===== src/rtl/unary_add_drv_4.sv =====
// unary_add_drv_4: sequencer for a 4-slot unary adder.
// One transaction streams two front-packed unary operands into the adder.
// It waits out the adder's carry latency, drains the unary result stream,
// counts the ones in that stream, and reports the count and the carry.
// Optional build macro: UNARY_DRV_CHECK_EN enables the result self-check
// that drives err.
//
// state  | meaning
// -------+--------------------------------------------------------------
// IDLE   | waiting for start, adder disabled
// SEND   | 4 slots driving A/B unary operand bits (read phase)
// SETTLE | 2 slots with A=B=0 while the adder's carry propagates to C
// DRAIN  | 9 slots in write phase; din counted in W1..W8, W0 ignored
// DONE   | 1 slot reporting result/carry with a done pulse
//
// The output flops load from the next-state decode, so the output phase
// lines up with the state register. done is visible in the 16th cycle after
// the edge that accepts start.

module unary_add_drv_4 (
    input  logic       clk,
    input  logic       rst_n,
    input  logic       start,
    input  logic [2:0] opa,
    input  logic [2:0] opb,
    input  logic       din,
    input  logic       cin,
    output logic       A,
    output logic       B,
    output logic       en,
    output logic       read_or_write,
    output logic [2:0] result,
    output logic       carry,
    output logic       busy,
    output logic       done,
    output logic       err
);

    typedef enum logic [2:0] {IDLE, SEND, SETTLE, DRAIN, DONE} state_t;

    state_t     state, state_nx;
    logic [3:0] cnt, cnt_nx;
    logic [2:0] opa_q, opb_q, opa_nx, opb_nx;
    logic [1:0] slot_nx;
    logic       a_nx, b_nx, en_nx, rw_nx, busy_nx, done_nx;
    logic       carry_acc;
    logic [2:0] ones, ones_final;
    logic       fin;

    // Next-state, slot down-counter and next-output decode
    always_comb begin
        state_nx = state;
        cnt_nx   = cnt;
        opa_nx   = opa_q;
        opb_nx   = opb_q;
        case (state)
            IDLE: begin
                if (start) begin
                    state_nx = SEND;
                    cnt_nx   = 4'd3;
                    opa_nx   = (opa > 3'd4) ? 3'd4 : opa;
                    opb_nx   = (opb > 3'd4) ? 3'd4 : opb;
                end
            end
            SEND: begin
                if (cnt == 4'd0) begin
                    state_nx = SETTLE;
                    cnt_nx   = 4'd1;
                end else begin
                    cnt_nx = cnt - 4'd1;
                end
            end
            SETTLE: begin
                if (cnt == 4'd0) begin
                    state_nx = DRAIN;
                    cnt_nx   = 4'd8;
                end else begin
                    cnt_nx = cnt - 4'd1;
                end
            end
            DRAIN: begin
                if (cnt == 4'd0) begin
                    state_nx = DONE;
                end else begin
                    cnt_nx = cnt - 4'd1;
                end
            end
            DONE:    state_nx = IDLE;
            default: state_nx = IDLE;
        endcase

        // slot index k counts up while cnt counts down 3..0
        slot_nx = 2'(4'd3 - cnt_nx);
        a_nx    = (state_nx == SEND) && ({1'b0, slot_nx} < opa_nx);
        b_nx    = (state_nx == SEND) && ({1'b0, slot_nx} < opb_nx);
        en_nx   = (state_nx == SEND) || (state_nx == SETTLE) || (state_nx == DRAIN);
        rw_nx   = (state_nx == DRAIN);
        busy_nx = (state_nx != IDLE);
        done_nx = (state_nx == DONE);
    end

    // Last DRAIN edge (ending W8): the result is captured here
    assign fin        = (state == DRAIN) && (cnt == 4'd0);
    assign ones_final = (din && (ones != 3'd7)) ? ones + 3'd1 : ones;

    // State register, slot counter and latched operands
    always_ff @(posedge clk or negedge rst_n) begin
        if (!rst_n) begin
            state <= IDLE;
            cnt   <= 4'd0;
            opa_q <= 3'd0;
            opb_q <= 3'd0;
        end else begin
            state <= state_nx;
            cnt   <= cnt_nx;
            opa_q <= opa_nx;
            opb_q <= opb_nx;
        end
    end

    // Registered adder-side and handshake outputs
    always_ff @(posedge clk or negedge rst_n) begin
        if (!rst_n) begin
            A             <= 1'b0;
            B             <= 1'b0;
            en            <= 1'b0;
            read_or_write <= 1'b0;
            busy          <= 1'b0;
            done          <= 1'b0;
        end else begin
            A             <= a_nx;
            B             <= b_nx;
            en            <= en_nx;
            read_or_write <= rw_nx;
            busy          <= busy_nx;
            done          <= done_nx;
        end
    end

    // Sticky carry: cleared on accept, set by cin on any SEND/SETTLE edge
    always_ff @(posedge clk or negedge rst_n) begin
        if (!rst_n) begin
            carry_acc <= 1'b0;
        end else if ((state == IDLE) && start) begin
            carry_acc <= 1'b0;
        end else if (((state == SEND) || (state == SETTLE)) && cin) begin
            carry_acc <= 1'b1;
        end
    end

    // Saturating ones counter over DRAIN W1..W8; W0 is skipped (cnt == 8)
    always_ff @(posedge clk or negedge rst_n) begin
        if (!rst_n) begin
            ones <= 3'd0;
        end else if ((state == SETTLE) && (cnt == 4'd0)) begin
            ones <= 3'd0;
        end else if ((state == DRAIN) && (cnt != 4'd8)) begin
            ones <= ones_final;
        end
    end

    // Result and carry capture, held until the next transaction completes
    always_ff @(posedge clk or negedge rst_n) begin
        if (!rst_n) begin
            result <= 3'd0;
            carry  <= 1'b0;
        end else if (fin) begin
            result <= ones_final;
            carry  <= carry_acc;
        end
    end

`ifdef UNARY_DRV_CHECK_EN
    logic [3:0] op_sum;
    assign op_sum = {1'b0, opa_q} + {1'b0, opb_q};

    // Self-check of captured values against the clamped operands
    always_ff @(posedge clk or negedge rst_n) begin
        if (!rst_n) begin
            err <= 1'b0;
        end else if (fin) begin
            err <= (carry_acc != (op_sum >= 4'd5)) || (ones_final != op_sum[2:0]);
        end
    end
`else
    assign err = 1'b0;
`endif

endmodule

===== config.mk =====
export PLATFORM = ihp-sg13g2
export DESIGN_NAME = unary_add_drv_4
export DESIGN_NICKNAME = d
export VERILOG_FILES = /design/src/rtl/unary_add_drv_4.sv
export SDC_FILE = /design/constraint.sdc
export NUM_CORES = 1
export LEC_CHECK = 0
export BUFFER_PORTS_ARGS = -buffer_cell sg13g2_buf_4
export CAP_MARGIN = 5
export CORE_AREA = 24 24 101 104
export CTS_BUF_LIST = sg13g2_buf_16
export DETAILED_ROUTE_END_ITERATION = 16
export DIE_AREA = 0 0 125 128
export HOLD_SLACK_MARGIN = 0.06
export PLACE_DENSITY_LB_ADDON = 0.12
export SLEW_MARGIN = 20
export SYNTH_ARGS = -nofsm -noshare
export SYNTH_HDL_FRONTEND = slang
export SYNTH_SLANG_ARGS = --single-unit

===== constraint.sdc =====
create_clock -name clk -period 2 [get_ports clk]
set_input_delay 0.1 -clock clk [delete_from_list [all_inputs] [get_ports clk]]
set_output_delay 0.1 -clock clk [all_outputs]
set_load 0.05 [all_outputs]

===== ihp-sg13g2_excerpts/config.mk =====
# From ihp-sg13g2/config.mk (excerpt)
# A value set with ?= is a default, which the design's own settings replace.
export DONT_USE_CELLS += \
sg13g2_lgcp_1 \
sg13g2_sighold \
sg13g2_slgcp_1 \
sg13g2_dfrbp_2
export MIN_ROUTING_LAYER    ?= Metal2
export MAX_ROUTING_LAYER    ?= Metal5

===== ihp-sg13g2_excerpts/tech.lef =====
# From ihp-sg13g2/lef/sg13g2_tech.lef (excerpt)
LAYER Metal2
  TYPE ROUTING ;
  DIRECTION VERTICAL ;
  PITCH 0.48 ;
  WIDTH 0.20 ;
END Metal2
LAYER Metal3
  TYPE ROUTING ;
  DIRECTION HORIZONTAL ;
  PITCH 0.42 ;
  WIDTH 0.20 ;
END Metal3
LAYER Metal4
  TYPE ROUTING ;
  DIRECTION VERTICAL ;
  PITCH 0.48 ;
  WIDTH 0.20 ;
END Metal4
LAYER Metal5
  TYPE ROUTING ;
  DIRECTION HORIZONTAL ;
  PITCH 0.42 ;
  WIDTH 0.20 ;
END Metal5
# From ihp-sg13g2/lef/sg13g2_stdcell.lef (excerpt)
SITE CoreSite
  CLASS CORE ;
  SIZE 0.48 BY 3.78 ;
END CoreSite

===== ihp-sg13g2_excerpts/setRC.tcl =====
# From ihp-sg13g2/setRC.tcl (excerpt)
# kohm/um and pF/um, for estimates until the routed wires are extracted.
set_layer_rc -layer Metal2 -resistance 2.53519E-03 -capacitance 1.69121E-04
set_layer_rc -layer Metal3 -resistance 1.54329E-03 -capacitance 1.82832E-04
set_layer_rc -layer Metal4 -resistance 6.31424E-04 -capacitance 1.66454E-04
set_layer_rc -layer Metal5 -resistance 6.84051E-04 -capacitance 8.57431E-05
set_wire_rc -signal -resistance 2.07259E-03 -capacitance 1.73072E-04
set_wire_rc -clock -resistance 2.48603E-03 -capacitance 1.44812E-04

===== ihp-sg13g2_excerpts/cells.lib =====
/* Excerpt of the cell library that the flow read, with its values unchanged. It holds, for a
   selection of cell families, the type with the most total area after synthesis of run 1. Some
   cells of the worst setup path after layout of run 1 are included. Some of that path's arcs have
   their delay table, with only the index points near the path's slews and loads. Where several
   tables fit an arc's edges, the slowest sets its delay; tables that set no delay on this path are
   left out. Other cells, attributes and tables are omitted. */
/* ihp-sg13g2/lib/sg13g2_stdcell_typ_1p20V_25C.lib */
library (sg13g2_stdcell_typ_1p20V_25C) {
  delay_model : table_lookup;
  capacitive_load_unit (1,pf);
  leakage_power_unit : "1pW";
  time_unit : "1ns";
  voltage_unit : "1V";
  nom_temperature : 25;
  nom_voltage : 1.2;
  operating_conditions (sg13g2_stdcell_typ_1p20V_25C) {
    process : 1;
    temperature : 25;
    voltage : 1.2;
  }
  lu_table_template (TIMING_DELAY_7x7ds1) {
    variable_1 : input_net_transition;
    variable_2 : total_output_net_capacitance;
  }
  cell (sg13g2_a221oi_1) {
    area : 14.5152;
    pin (Y) {
      direction : "output";
      function : "!((A1*A2)+(B1*B2)+C1)";
      max_capacitance : 0.3;
      timing () {
        related_pin : "A1";
        timing_sense : negative_unate;
        timing_type : combinational;
        when : "(A2 * !B1 * !B2 * !C1)";
        cell_fall (TIMING_DELAY_7x7ds1) {
          index_1 ("0.174, 0.3294");
          index_2 ("0.001, 0.0234, 0.039");
          values ( \
            "0.111719, 0.232021, 0.300224", \
            "0.147314, 0.294523, 0.372509" \
          );
        }
      }
    }
    pin (A1) {
      direction : "input";
      capacitance : 0.00296655;
    }
    pin (A2) {
      direction : "input";
      capacitance : 0.00300247;
    }
    pin (B1) {
      direction : "input";
      capacitance : 0.00292453;
    }
    pin (B2) {
      direction : "input";
      capacitance : 0.00302059;
    }
    pin (C1) {
      direction : "input";
      capacitance : 0.0028559;
    }
  }
  cell (sg13g2_dfrbpq_1) {
    area : 48.9888;
    cell_leakage_power : 510.516;
    pin (Q) {
      direction : "output";
      function : "IQ";
      max_capacitance : 0.3;
      timing () {
        related_pin : "CLK";
        timing_sense : non_unate;
        timing_type : rising_edge;
        cell_fall (TIMING_DELAY_7x7ds1) {
          index_1 ("0.0186, 0.0966");
          index_2 ("0.0234, 0.039");
          values ( \
            "0.209118, 0.243731", \
            "0.246853, 0.281603" \
          );
        }
      }
    }
    pin (CLK) {
      direction : "input";
      capacitance : 0.00276968;
    }
    pin (D) {
      direction : "input";
      capacitance : 0.00141962;
    }
    pin (RESET_B) {
      direction : "input";
      capacitance : 0.00508666;
    }
    ff (IQ,IQN) {
      clear : "RESET_B'";
      clocked_on : "CLK";
      next_state : "D";
    }
  }
  cell (sg13g2_mux2_2) {
    area : 19.9584;
    cell_leakage_power : 309.292;
    pin (X) {
      direction : "output";
      function : "(!S*A0)+(S*A1)";
      max_capacitance : 0.6;
    }
    pin (A0) {
      direction : "input";
      capacitance : 0.00277208;
    }
    pin (A1) {
      direction : "input";
      capacitance : 0.00287527;
    }
    pin (S) {
      direction : "input";
      capacitance : 0.00504218;
    }
  }
  cell (sg13g2_nand2_1) {
    area : 7.2576;
    cell_leakage_power : 81.2456;
    pin (Y) {
      direction : "output";
      function : "!(A*B)";
      max_capacitance : 0.3;
    }
    pin (A) {
      direction : "input";
      capacitance : 0.00288593;
    }
    pin (B) {
      direction : "input";
      capacitance : 0.00297812;
    }
  }
  cell (sg13g2_nand3_1) {
    area : 9.072;
    pin (Y) {
      direction : "output";
      function : "!(A*B*C)";
      max_capacitance : 0.3;
      timing () {
        related_pin : "A";
        timing_sense : negative_unate;
        timing_type : combinational;
        cell_rise (TIMING_DELAY_7x7ds1) {
          index_1 ("0.3294, 0.6408");
          index_2 ("0.001, 0.0234");
          values ( \
            "0.0764684, 0.219743", \
            "0.093772, 0.296743" \
          );
        }
      }
    }
    pin (A) {
      direction : "input";
      capacitance : 0.00287977;
    }
    pin (B) {
      direction : "input";
      capacitance : 0.00300949;
    }
    pin (C) {
      direction : "input";
      capacitance : 0.00297917;
    }
  }
  cell (sg13g2_nand3b_1) {
    area : 12.7008;
    pin (Y) {
      direction : "output";
      function : "!(!A_N*B*C)";
      max_capacitance : 0.3;
      timing () {
        related_pin : "C";
        timing_sense : negative_unate;
        timing_type : combinational;
        cell_fall (TIMING_DELAY_7x7ds1) {
          index_1 ("0.0186, 0.0966, 0.174, 0.3294");
          index_2 ("0.0234, 0.039, 0.0648, 0.108");
          values ( \
            "0.196311, 0.289526, 0.443685, 0.701302", \
            "0.226951, 0.320666, 0.475036, 0.733121", \
            "0.253028, 0.347963, 0.502714, 0.761096", \
            "0.297875, 0.3982, 0.556315, 0.81563" \
          );
        }
      }
    }
    pin (A_N) {
      direction : "input";
      capacitance : 0.00222256;
    }
    pin (B) {
      direction : "input";
      capacitance : 0.00297309;
    }
    pin (C) {
      direction : "input";
      capacitance : 0.00298984;
    }
  }
  cell (sg13g2_nor2_2) {
    area : 10.8864;
    pin (Y) {
      direction : "output";
      function : "!(A+B)";
      max_capacitance : 0.3;
      timing () {
        related_pin : "A";
        timing_sense : negative_unate;
        timing_type : combinational;
        cell_rise (TIMING_DELAY_7x7ds1) {
          index_1 ("0.0966, 0.174");
          index_2 ("0.001, 0.0234, 0.039");
          values ( \
            "0.0627281, 0.136898, 0.183051", \
            "0.0745904, 0.16073, 0.209575" \
          );
        }
      }
    }
    pin (A) {
      direction : "input";
      capacitance : 0.00580332;
    }
    pin (B) {
      direction : "input";
      capacitance : 0.00560432;
    }
  }
  cell (sg13g2_nor3_1) {
    area : 9.072;
    pin (Y) {
      direction : "output";
      function : "!(A+B+C)";
      max_capacitance : 0.3;
      timing () {
        related_pin : "B";
        timing_sense : negative_unate;
        timing_type : combinational;
        cell_rise (TIMING_DELAY_7x7ds1) {
          index_1 ("0.0966, 0.174");
          index_2 ("0.001, 0.0234, 0.039");
          values ( \
            "0.0964829, 0.298894, 0.436026", \
            "0.112423, 0.325133, 0.462346" \
          );
        }
      }
    }
    pin (A) {
      direction : "input";
      capacitance : 0.00301098;
    }
    pin (B) {
      direction : "input";
      capacitance : 0.00302226;
    }
    pin (C) {
      direction : "input";
      capacitance : 0.00289876;
    }
  }
  cell (sg13g2_o21ai_1) {
    area : 9.072;
    cell_leakage_power : 126.64;
    pin (Y) {
      direction : "output";
      function : "!((A1+A2)*B1)";
      max_capacitance : 0.3;
    }
    pin (A1) {
      direction : "input";
      capacitance : 0.00337155;
    }
    pin (A2) {
      direction : "input";
      capacitance : 0.0033406;
    }
    pin (B1) {
      direction : "input";
      capacitance : 0.00320963;
    }
  }
}

The excerpt's cells in the synthesized netlist of run 1.
Cells by type: dfrbpq_1 (count 26, area 1273.7 sq um); mux2_2 (count 6, area 119.8 sq um); o21ai_1 (count 13, area 117.9 sq um); nand2_1 (count 15, area 108.9 sq um); nor3_1 (count 8, area 72.6 sq um); a221oi_1 (count 3, area 43.5 sq um); nand3_1 (count 2, area 18.1 sq um); nand3b_1 (count 1, area 12.7 sq um); nor2_2 (count 1, area 10.9 sq um); types not in the excerpt (17) (count 50, area 500.8 sq um); all cells (count 125, area 2278.9 sq um).

Worst setup path after layout of run 1, arc by arc. With extracted wires. A load is pins plus wire; the timer also models wire resistance, so a delay can differ from the table's value at that load.

Path kind: register to register. Clock arrival at the launching flip-flop: 0.1332 ns.

Arc by arc: dfrbpq_1 (arc CLK to Q, transitions rise to fall, input wire delay 0.0000 ns, input transition 0.0219 ns, load 0.0339 pF, arc delay 0.2339 ns); nor2_2 (arc A to Y, transitions fall to rise, input wire delay 0.0002 ns, input transition 0.1092 ns, load 0.0229 pF, arc delay 0.1388 ns); nand3b_1 (arc C to Y, transitions rise to fall, input wire delay 0.0002 ns, input transition 0.1139 ns, load 0.0487 pF, arc delay 0.3840 ns); nand3_1 (arc A to Y, transitions fall to rise, input wire delay 0.0005 ns, input transition 0.4153 ns, load 0.0213 pF, arc delay 0.2257 ns); a221oi_1 (arc A1 to Y, transitions rise to fall, input wire delay 0.0003 ns, input transition 0.1903 ns, load 0.0035 pF, arc delay 0.1293 ns); nor3_1 (arc B to Y, transitions fall to rise, input wire delay 0.0000 ns, input transition 0.0987 ns, load 0.0036 pF, arc delay 0.1203 ns).

Data arrival time: 1.3667 ns. Required time: 1.9975 ns. Path slack: 0.6308 ns.

==> results.py, run 1 <==
metrics = {
    "cts": {
        "clockBufferDepth": 2,
        "ctsResizeCount": 0,
        "worstSkewPairLatency_ns": 0.13,
        "ctsHoldBuffers": 0,
        "h-tree-depth": 2,
        "clock-sinks": 26,
        "cts_inserted_buffers": 5,
        "clk_pin_slew_worst_paths_ns": 0.02,
        "cts_setup_buffers": 0,
        "cts_root_buffer": "buf_16",
        "cts_tree": "done",
    },
    "critical_path": {
        "path_max_fanout": 8,
        "cp.arrival_ns": 1.37,
        "end_kind": "flop",
        "startpoint_type": "flop",
        "required_ns": 2.00,
        "crit_type": "flop to flop",
    },
    "routing": {
        "ant_nets": 0,
        "dr_total_vias": 882,
        "post-route-drc-count": 0,
        "wire_per_inst_um": 23.59,
        "drtPass1Iterations": 4,
        "wl_um": 3585,
        "via_per_inst": 5.803,
        "drt_iter0_drc": 34,
    },
    "sta": {
        "tns_ns": 0,
        "slew_viol_final": 0,
        "drv_fanout": 0,
        "grt_setup_unrepaired": "false",
        "min_period_ns": 1.369,
        "tightest_slew_ns": 0.4153,
        "max_freq_mhz": 730.4,
        "max_slew_margin_pct": 83.44,
        "finalCritPeriodShare_pct": 68.46,
        "hold_violations": 0,
        "fin_skew_ns": 0.001954,
        "finalSetupViolCount": 0,
    },
    "global_routing": {
        "first_global_vias": 951,
        "grt_max_degree": 9,
        "grt_usage_pct": 3.420,
        "gr-total-overflow": 0,
        "antenna_found_initial": 0,
        "grt_pass1_wl_um": 5853,
    },
    "synth": {
        "yosysTopAreaCell": "dfrbpq_1",
        "avgSynthCellArea_um2": 18.23,
        "yosys_warnings": 1,
        "synth.distinct_cells": 26,
        "seq_area_frac_synth_pct": 55.89,
        "synth_area_leaders": "dfrbpq_1, mux2_2, o21ai_1, nand2_1, a21oi_1",
        "synth_mux_area_share_pct": 6.051,
        "synth_nets": 136,
        "synthSimpleGateAreaFrac_pct": 19.98,
        "ys.flop_type": "dfrbpq_1",
        "synth_xor_area_share_pct": 1.274,
        "yosys.cell_count.top_type": "dfrbpq_1",
        "synth_compound_area_share_pct": 11.07,
        "netlist_top_cells_count": "dfrbpq_1, nand2_1, o21ai_1",
        "synth_top_area_share_pct": 55.89,
        "syn_area_um2": 2279,
        "ys_ff_latch": 26,
        "synth_comb_area_leader": "simple AND/OR/NAND/NOR gates",
        "synth_cells": 125,
    },
    "layout": {
        "post-route-util_pct": 47.50,
        "area_delta_synth_final_pct": 21.02,
        "num-fill-cells": 344,
        "multi_input_area_um2": 874.5,
        "instances_no_fill": 152,
        "drive_gt1_share_pct": 22.37,
        "layout.nets": 163,
        "ff_latch_area_um2": 1274,
        "antenna_cells": 0,
    },
    "hold_path": {
        "worst_hold_path_type": "input pin to asynchronous set/reset pin",
    },
    "placement": {
        "dpl.hpwl_um": 2869,
        "gp_congestion": 0.4767,
        "portBuffers": 20,
        "dp_cells": 145,
    },
    "power": {
        "swShare_pct": 27.84,
        "combPwrFrac_pct": 30.2,
        "p_leak_nw": 209.1,
        "internal-power_mw": 1.683,
        "clkPwrFrac_pct": 22.1,
        "switchingPower_uw": 649.6,
        "p_per_area_nw_per_um2": 846.0,
        "p_total_mw": 2.333,
        "peakVddDrop_v": 0.005074,
        "seqPwrFrac_pct": 47.7,
    },
    "floorplanning": {
        "die_y_um": 128,
        "rows": 20,
        "start_util_pct": 39.25,
        "core-area_um2": 5806,
        "num_tap_cells": 0,
        "die_area_um2": 16000,
        "die_width_um": 125,
        "io_pins": 22,
    },
    "run_status": {
        "status": "complete, no violations",
    },
    "flow_run": {
        "maxCapViolCount": 0,
    },
}
## sequential cells by signal (all words and copies together), names as in the netlist, 3 cells and up
signal,cells
cnt,4
ones,3
opb_q,3
result,3
state,3
opa_q,3
## cell families (layout without fill, tap and decap cells)
logic type,after synthesis,after routing
compound gates,26,26
xor+xnor,2,2
buf+inv,12,39
flops,26,26
mux,7,7
other cells,1,1
simple gates,51,51
## power groups by stage
stage	registers, mW	clock network (mW)	logic, mW
finish	1.11	0.516	0.705
global route	1.13	0.546	0.782
CTS	1.12	0.526	0.715
detailed placement	1.12	0	0.714
global placement	1.12	0	0.707
floorplan	1.21	0	0.446
## area by class of cell
class	instances	area share, %
clock buffers	5	8.224
clock inverters	2	0.3947
inverters	7	1.382
multi-input cells	86	31.71
flip-flops and latches	26	46.18
tie cells	1	0.2632
repair buffers	25	11.84
## through the flow
step | area, µm² | hold WS (ns) | worst slack (ns)
final | 2758 | 0.1566 | 0.6308
after global routing | 2758 | 0.1568 | 0.4706
after CTS | 2758 | 0.1505 | 0.6305
after detailed placement | 2520 | 0.2809 | 0.6376
after global placement | 2520 | 0.2772 | 0.7147
after floorplan | 2279 | 0.1970 | 0.8110
## layout by cell type, fill, tap and decap left out, types with 2 or more instances in the layout
cell / count
nor2b_1: 7
nor2_1: 3
and2_1: 3
nor3_1: 8
or2_1: 4
a221oi_1: 3
buf_1: 5
nand3_1: 2
dfrbpq_1: 26
o21ai_1: 13
inv_1: 9
buf_16: 5
nand2b_1: 4
buf_4: 20
nand2_1: 15
xnor2_1: 2
a21oi_1: 10
mux2_2: 6
## worst max-delay path, cell delays in order, from the launching register on
cell,delay (ns)
dfrbpq_1,0.23
nor2_2,0.14
nand3b_1,0.38
nand3_1,0.23
a221oi_1,0.13
nor3_1,0.12
## routing by layer
layer	wire length [µm]	track usage (%)
Metal5	0	0
Metal2	1909	8.222
Metal4	14	0
Metal3	1661	5.761
## path summary, 6_finish.rpt
path	startpoint	to	slack [ns]	cells after the start
max in group asynchronous	rst_n	B	1.33	3
worst min-delay path	rst_n	en	0.16	1
worst max-delay path	state[1]	B	0.63	5
worst max register to register	state[1]	B	0.63	5
min in group clk	din	ones[0]	0.16	3
worst min register to register	result[1]	result[1]	0.28	2
Note: power is estimated with default switching activity, not from simulation.
==> run 2: changes to the inputs <==
==> constraint.sdc (replaced) <==
create_clock -name clk -period 1.19 [get_ports clk]
set_input_delay 0.0595 -clock clk [delete_from_list [all_inputs] [get_ports clk]]
set_output_delay 0.0595 -clock clk [all_outputs]
set_load 0.05 [all_outputs]
==> run 2 against run 1 <==
  * Maximum frequency rose by 23%
  * Hold slack got worse by 0.039 ns
  * Sequential share of layout area fell by 1.0 points
  * Sequential cell count did not move
  * Non-clock buffer count rose by 8
  * Sequential power rose by 68%
  * Combinational power rose by 76%
  * Critical path depth did not move
  * Register-to-register slack got worse by 0.56 ns
  * Die area did not move
  * Clock power rose by 70%
  * Global-route usage rose by 0.20 points
==> results.py, run 2 (synthesis results as in run 1) <==
metrics = {
    "placement": {
        "portBuffers": 20,
        "gp_congestion": 0.4817,
        "dp_slack_ns": 0.06876,
        "placed_area_um2": 2580,
        "dpl.hpwl_um": 3061,
    },
    "critical_path": {
        "end_kind": "flop",
        "startpoint_type": "flop",
        "path_max_fanout": 8,
        "cp.arrival_ns": 1.13,
        "crit_type": "flop to flop",
        "required_ns": 1.21,
    },
    "layout": {
        "top_register": "cnt",
        "drive_gt1_share_pct": 23.13,
        "antenna_cells": 0,
        "fin_area_um2": 2821,
        "num-fill-cells": 344,
        "mostFrequentLayoutCells": "dfrbpq_1, buf_4, nand2_1, o21ai_1, buf_1",
        "area_delta_synth_final_pct": 23.81,
        "final_common_cell": "dfrbpq_1",
        "layout.nets": 171,
        "largest_register_ffs": 4,
    },
    "routing": {
        "dr_total_vias": 934,
        "wirelength_metal2_um": 2109,
        "wl_metal3_um": 1807,
        "drt_iter0_drc": 66,
        "wire_per_inst_um": 24.58,
        "routed-wl-metal4_um": 15,
        "wl_um": 3932,
        "via_per_inst": 5.838,
        "post-route-drc-count": 0,
        "ant_nets": 0,
        "drtPass1Iterations": 4,
    },
    "floorplanning": {
        "die_width_um": 125,
        "num_tap_cells": 0,
        "die_area_um2": 16000,
        "io_pins": 22,
        "rows": 20,
        "start_util_pct": 39.25,
        "core-area_um2": 5806,
        "die_y_um": 128,
    },
    "cts": {
        "ctsHoldBuffers": 0,
        "clockBufferDepth": 2,
        "ctsResizeCount": 0,
        "worstSkewPairLatency_ns": 0.14,
        "cts_setup_buffers": 0,
        "cts_root_buffer": "buf_16",
        "clock-sinks": 26,
        "cts_tree": "done",
        "clk_pin_slew_worst_paths_ns": 0.02,
        "h-tree-depth": 2,
        "cts_inserted_buffers": 5,
    },
    "global_routing": {
        "grt_max_degree": 9,
        "grt_usage_pct": 3.624,
        "gr-total-overflow": 0,
        "antenna_found_initial": 0,
        "grt_pass1_wl_um": 6084,
        "first_global_vias": 1001,
    },
    "sta": {
        "tightest_slew_ns": 0.2649,
        "grt_setup_unrepaired": "false",
        "layout_setup_ws_ns": 0.07539,
        "fin_skew_ns": 0.001277,
        "max_slew_margin_pct": 89.44,
        "finalCritPeriodShare_pct": 93.67,
        "max_freq_mhz": 897.2,
        "finalSetupViolCount": 0,
        "hold_slack_ns": 0.1173,
        "slew_viol_final": 0,
        "min_period_ns": 1.115,
        "tns_ns": 0,
        "hold_violations": 0,
        "drv_fanout": 0,
    },
    "power": {
        "p_per_area_nw_per_um2": 1409,
        "p_leak_nw": 205.1,
        "peakVddDrop_v": 0.008565,
        "p_total_mw": 3.974,
    },
    "hold_path": {
        "worst_hold_path_type": "input pin to flop",
    },
    "flow_run": {
        "maxCapViolCount": 0,
    },
    "run_status": {
        "status": "complete, no violations",
    },
}
## run 2: worst paths after layout
check / from / endpoint / slack (ns) / cells past startpoint
worst max-delay path: cnt[1] / carry / 0.08 / 5
worst min-delay path: din / ones[0] / 0.12 / 3
worst max register to register: cnt[1] / carry / 0.08 / 5
worst min register to register: result[2] / result[2] / 0.29 / 2
max in group asynchronous: rst_n / result[1] / 0.74 / 2
min in group asynchronous: rst_n / ones[1] / 0.13 / 1
## run 2: metal layers
metal,share of wire [%],global-route usage (%),up-vias
Metal3,46,6.271,4
Metal4,0.38,0,0
Metal5,0,0,-
Metal1,-,-,516
Metal2,54,8.490,414
## run 2: cell type report
class	count	area (µm²)	share of cell area [%]
clock inverters	2	10.89	0.3859
clock buffers	5	226.8	8.039
tie cells	1	7.258	0.2572
multi-input cells	86	876.4	31.06
repair buffers	33	388.3	13.76
inverters	7	38.10	1.350
flip-flops and latches	26	1274	45.14
## run 2: worst max-delay path, stage by stage, from the launching register on
cell and delay [ns]:
dfrbpq_1 0.22, nor4_2 0.19, buf_2 0.13, nand2_1 0.10, or2_2 0.22, mux2_1 0.14
## run 2: metrics by stage
step           util [%]  cells
3_3_place_gp      44.44    153
2_1_floorplan         -    125
5_1_grt           48.59    160
3_5_place_dp      44.44    153
4_1_cts           48.53    160
6_report          48.59    160
## run 2: where the power goes
part	switching, mW	internal [mW]
Clock	0.259	0.617
Combinational	0.707	0.529
Sequential	0.155	1.71
Total	1.12	2.85
==> run 3: changes to the inputs <==
--- a/config.mk
+++ b/config.mk
@@ -8,11 +8,12 @@
 export BUFFER_PORTS_ARGS = -buffer_cell sg13g2_buf_4
 export CAP_MARGIN = 5
 export CORE_AREA = 24 24 101 104
-export CTS_BUF_LIST = sg13g2_buf_16
+export CTS_BUF_LIST = sg13g2_buf_4 sg13g2_buf_8 sg13g2_buf_16
 export DETAILED_ROUTE_END_ITERATION = 16
 export DIE_AREA = 0 0 125 128
+export GPL_TIMING_DRIVEN = 0
 export HOLD_SLACK_MARGIN = 0.06
-export PLACE_DENSITY_LB_ADDON = 0.12
+export PLACE_DENSITY = 0.61
 export SLEW_MARGIN = 20
 export SYNTH_ARGS = -nofsm -noshare
 export SYNTH_HDL_FRONTEND = slang
==> run 3 against run 2 <==
  * Sequential cell count did not move
  * Clock skew is 0.00078 ns higher
  * Setup slack lost 0.033 ns
  * Largest cell class unchanged
  * Critical path depth rose by 4
  * Clock power is 61% lower
  * Maximum frequency is 2.9% lower
  * Hold slack got worse by 0.0095 ns
  * First-iteration DRC count shrank 20%
  * Core utilization rose by 1.0 points
  * Count of clock-buffer cells in the layout unchanged
==> results.py, run 3 (synthesis results as in run 1) <==
metrics = {
    "cts": {
        "cts_tree": "done",
        "clock-sinks": 26,
        "h-tree-depth": 2,
        "cts_inserted_buffers": 5,
        "clk_pin_slew_worst_paths_ns": 0.05,
        "cts_root_buffer": "buf_4",
        "worstSkewPairLatency_ns": 0.19,
        "clockBufferDepth": 2,
    },
    "global_routing": {
        "grt_pass1_wl_um": 6264,
        "grt_max_degree": 9,
        "first_global_vias": 1013,
        "gr-total-overflow": 0,
        "antenna_found_initial": 0,
        "grt_usage_pct": 3.656,
    },
    "floorplanning": {
        "num_tap_cells": 0,
        "core-area_um2": 5806,
        "die_area_um2": 16000,
        "rows": 20,
        "io_pins": 22,
        "die_y_um": 128,
        "die_width_um": 125,
        "start_util_pct": 39.25,
    },
    "sta": {
        "max_slew_margin_pct": 89.57,
        "finalSetupViolCount": 0,
        "grt_setup_unrepaired": "true",
        "layout_setup_ws_ns": 0.04267,
        "max_freq_mhz": 871.6,
        "finalCritPeriodShare_pct": 96.41,
        "tightest_slew_ns": 0.2616,
        "tns_ns": 0,
        "hold_violations": 0,
        "drv_fanout": 0,
        "slew_viol_final": 0,
        "min_period_ns": 1.147,
        "fin_skew_ns": 0.002060,
    },
    "routing": {
        "drtPass1Iterations": 4,
        "wl_um": 4020,
        "via_per_inst": 5.607,
        "drt_iter0_drc": 53,
        "dr_total_vias": 998,
        "post-route-drc-count": 0,
        "wire_per_inst_um": 22.58,
        "ant_nets": 0,
    },
    "critical_path": {
        "required_ns": 1.26,
        "crit_path_start": "state[0]",
        "cp.arrival_ns": 1.21,
        "path_max_fanout": 4,
        "end_kind": "flop",
        "rr_startpoint": "state[0]",
        "crit_type": "flop to flop",
        "startpoint_type": "flop",
    },
    "layout": {
        "largest_register_ffs": 4,
        "drive_gt1_share_pct": 24.72,
        "post-route-util_pct": 49.63,
        "instances_no_fill": 178,
        "layout.nets": 189,
        "top_register": "cnt",
        "final_common_cell": "buf_4",
        "multi_input_area_um2": 874.5,
        "mostFrequentLayoutCells": "buf_4, dfrbpq_1, buf_1, nand2_1, o21ai_1",
        "antenna_cells": 0,
        "area_delta_synth_final_pct": 26.43,
        "num-fill-cells": 329,
        "ff_latch_area_um2": 1279,
    },
    "placement": {
        "portBuffers": 20,
        "dp_cells": 151,
        "dp_slack_ns": -0.1426,
        "dpl.hpwl_um": 2941,
        "gp_congestion": 0.4860,
    },
    "flow_run": {
        "maxCapViolCount": 0,
    },
    "power": {
        "p_per_area_nw_per_um2": 1290,
        "p_leak_nw": 202.7,
        "peakVddDrop_v": 0.009527,
    },
    "hold_path": {
        "worst_hold_path_type": "input pin to flop",
        "hp-start": "opb[2]",
    },
    "run_status": {
        "status": "complete, no violations",
    },
}
run 3: cell count changes in the layout (fill, tap and decap cells not counted):
cell,before,now
buf_1,11,23
buf_16,5,1
buf_2,2,3
buf_4,20,27
buf_8,0,1
dfrbpq_1,26,23
dfrbpq_2,0,3
dlygate4sd3_1,0,1
or2_1,3,4
or2_2,2,1
run 3: per-layer routing:
metal / GRT usage (%) / routed length (µm) / vias to the layer above
Metal5: 0 / 0 / -
Metal4: 0 / 85 / 0
Metal3: 5.562 / 1641 / 14
Metal2: 9.592 / 2293 / 437
Metal1: - / - / 547
run 3: worst paths after layout:
check                       endpoint  slack, ns  cells after the start
max reg2reg                        A       0.04                      9
max                                A       0.04                      9
min                         opb_q[2]       0.11                      2
min reg2reg                result[2]       0.29                      2
max in group asynchronous         en       0.66                      3
min in group asynchronous   state[0]       0.22                      2
run 3: where the power goes:
part	switching, mW	internal (mW)
sequential	0.161	1.71
clock	0.180	0.160
combinational	0.777	0.730
total	1.12	2.60
run 3: worst max-delay path, stage by stage (launching register included):
cell and delay (ns):
dfrbpq_2 0.21, buf_16 0.08, nor2_2 0.08, buf_1 0.10, buf_1 0.08, nor3_1 0.04
a221oi_1 0.10, buf_2 0.14, a221oi_1 0.08, nor3_1 0.11
run 3: cell type report:
class,instances,area share (%)
Sequential cell,26,44.40
Multi-Input combinational cell,86,30.35
Timing Repair Buffer,47,19.08
Clock buffer,5,2.519
Buffer,4,1.700
Inverter,7,1.322
Clock inverter,2,0.3778
Tie cell,1,0.2519
run 3: through the flow:
stage / power [mW] / hold WS (ns) / instance area [µm²]
6_report: 3.717 / 0.1078 / 2881
2_1_floorplan: 2.787 / 0.1565 / 2279
4_1_cts: 3.748 / 0.09646 / 2881
3_5_place_dp: 3.168 / 0.2642 / 2613
3_3_place_gp: 3.127 / 0.2554 / 2569
5_1_grt: 3.951 / 0.09377 / 2881
run 3: timing repair:
action                                 CTS  global route
hold buffers                             1             0
gates resized for setup                  7             3
setup buffers                           15             7
setup endpoints to repair                2             6
pin swaps                                7             9
endpoints found under the hold margin    1             0
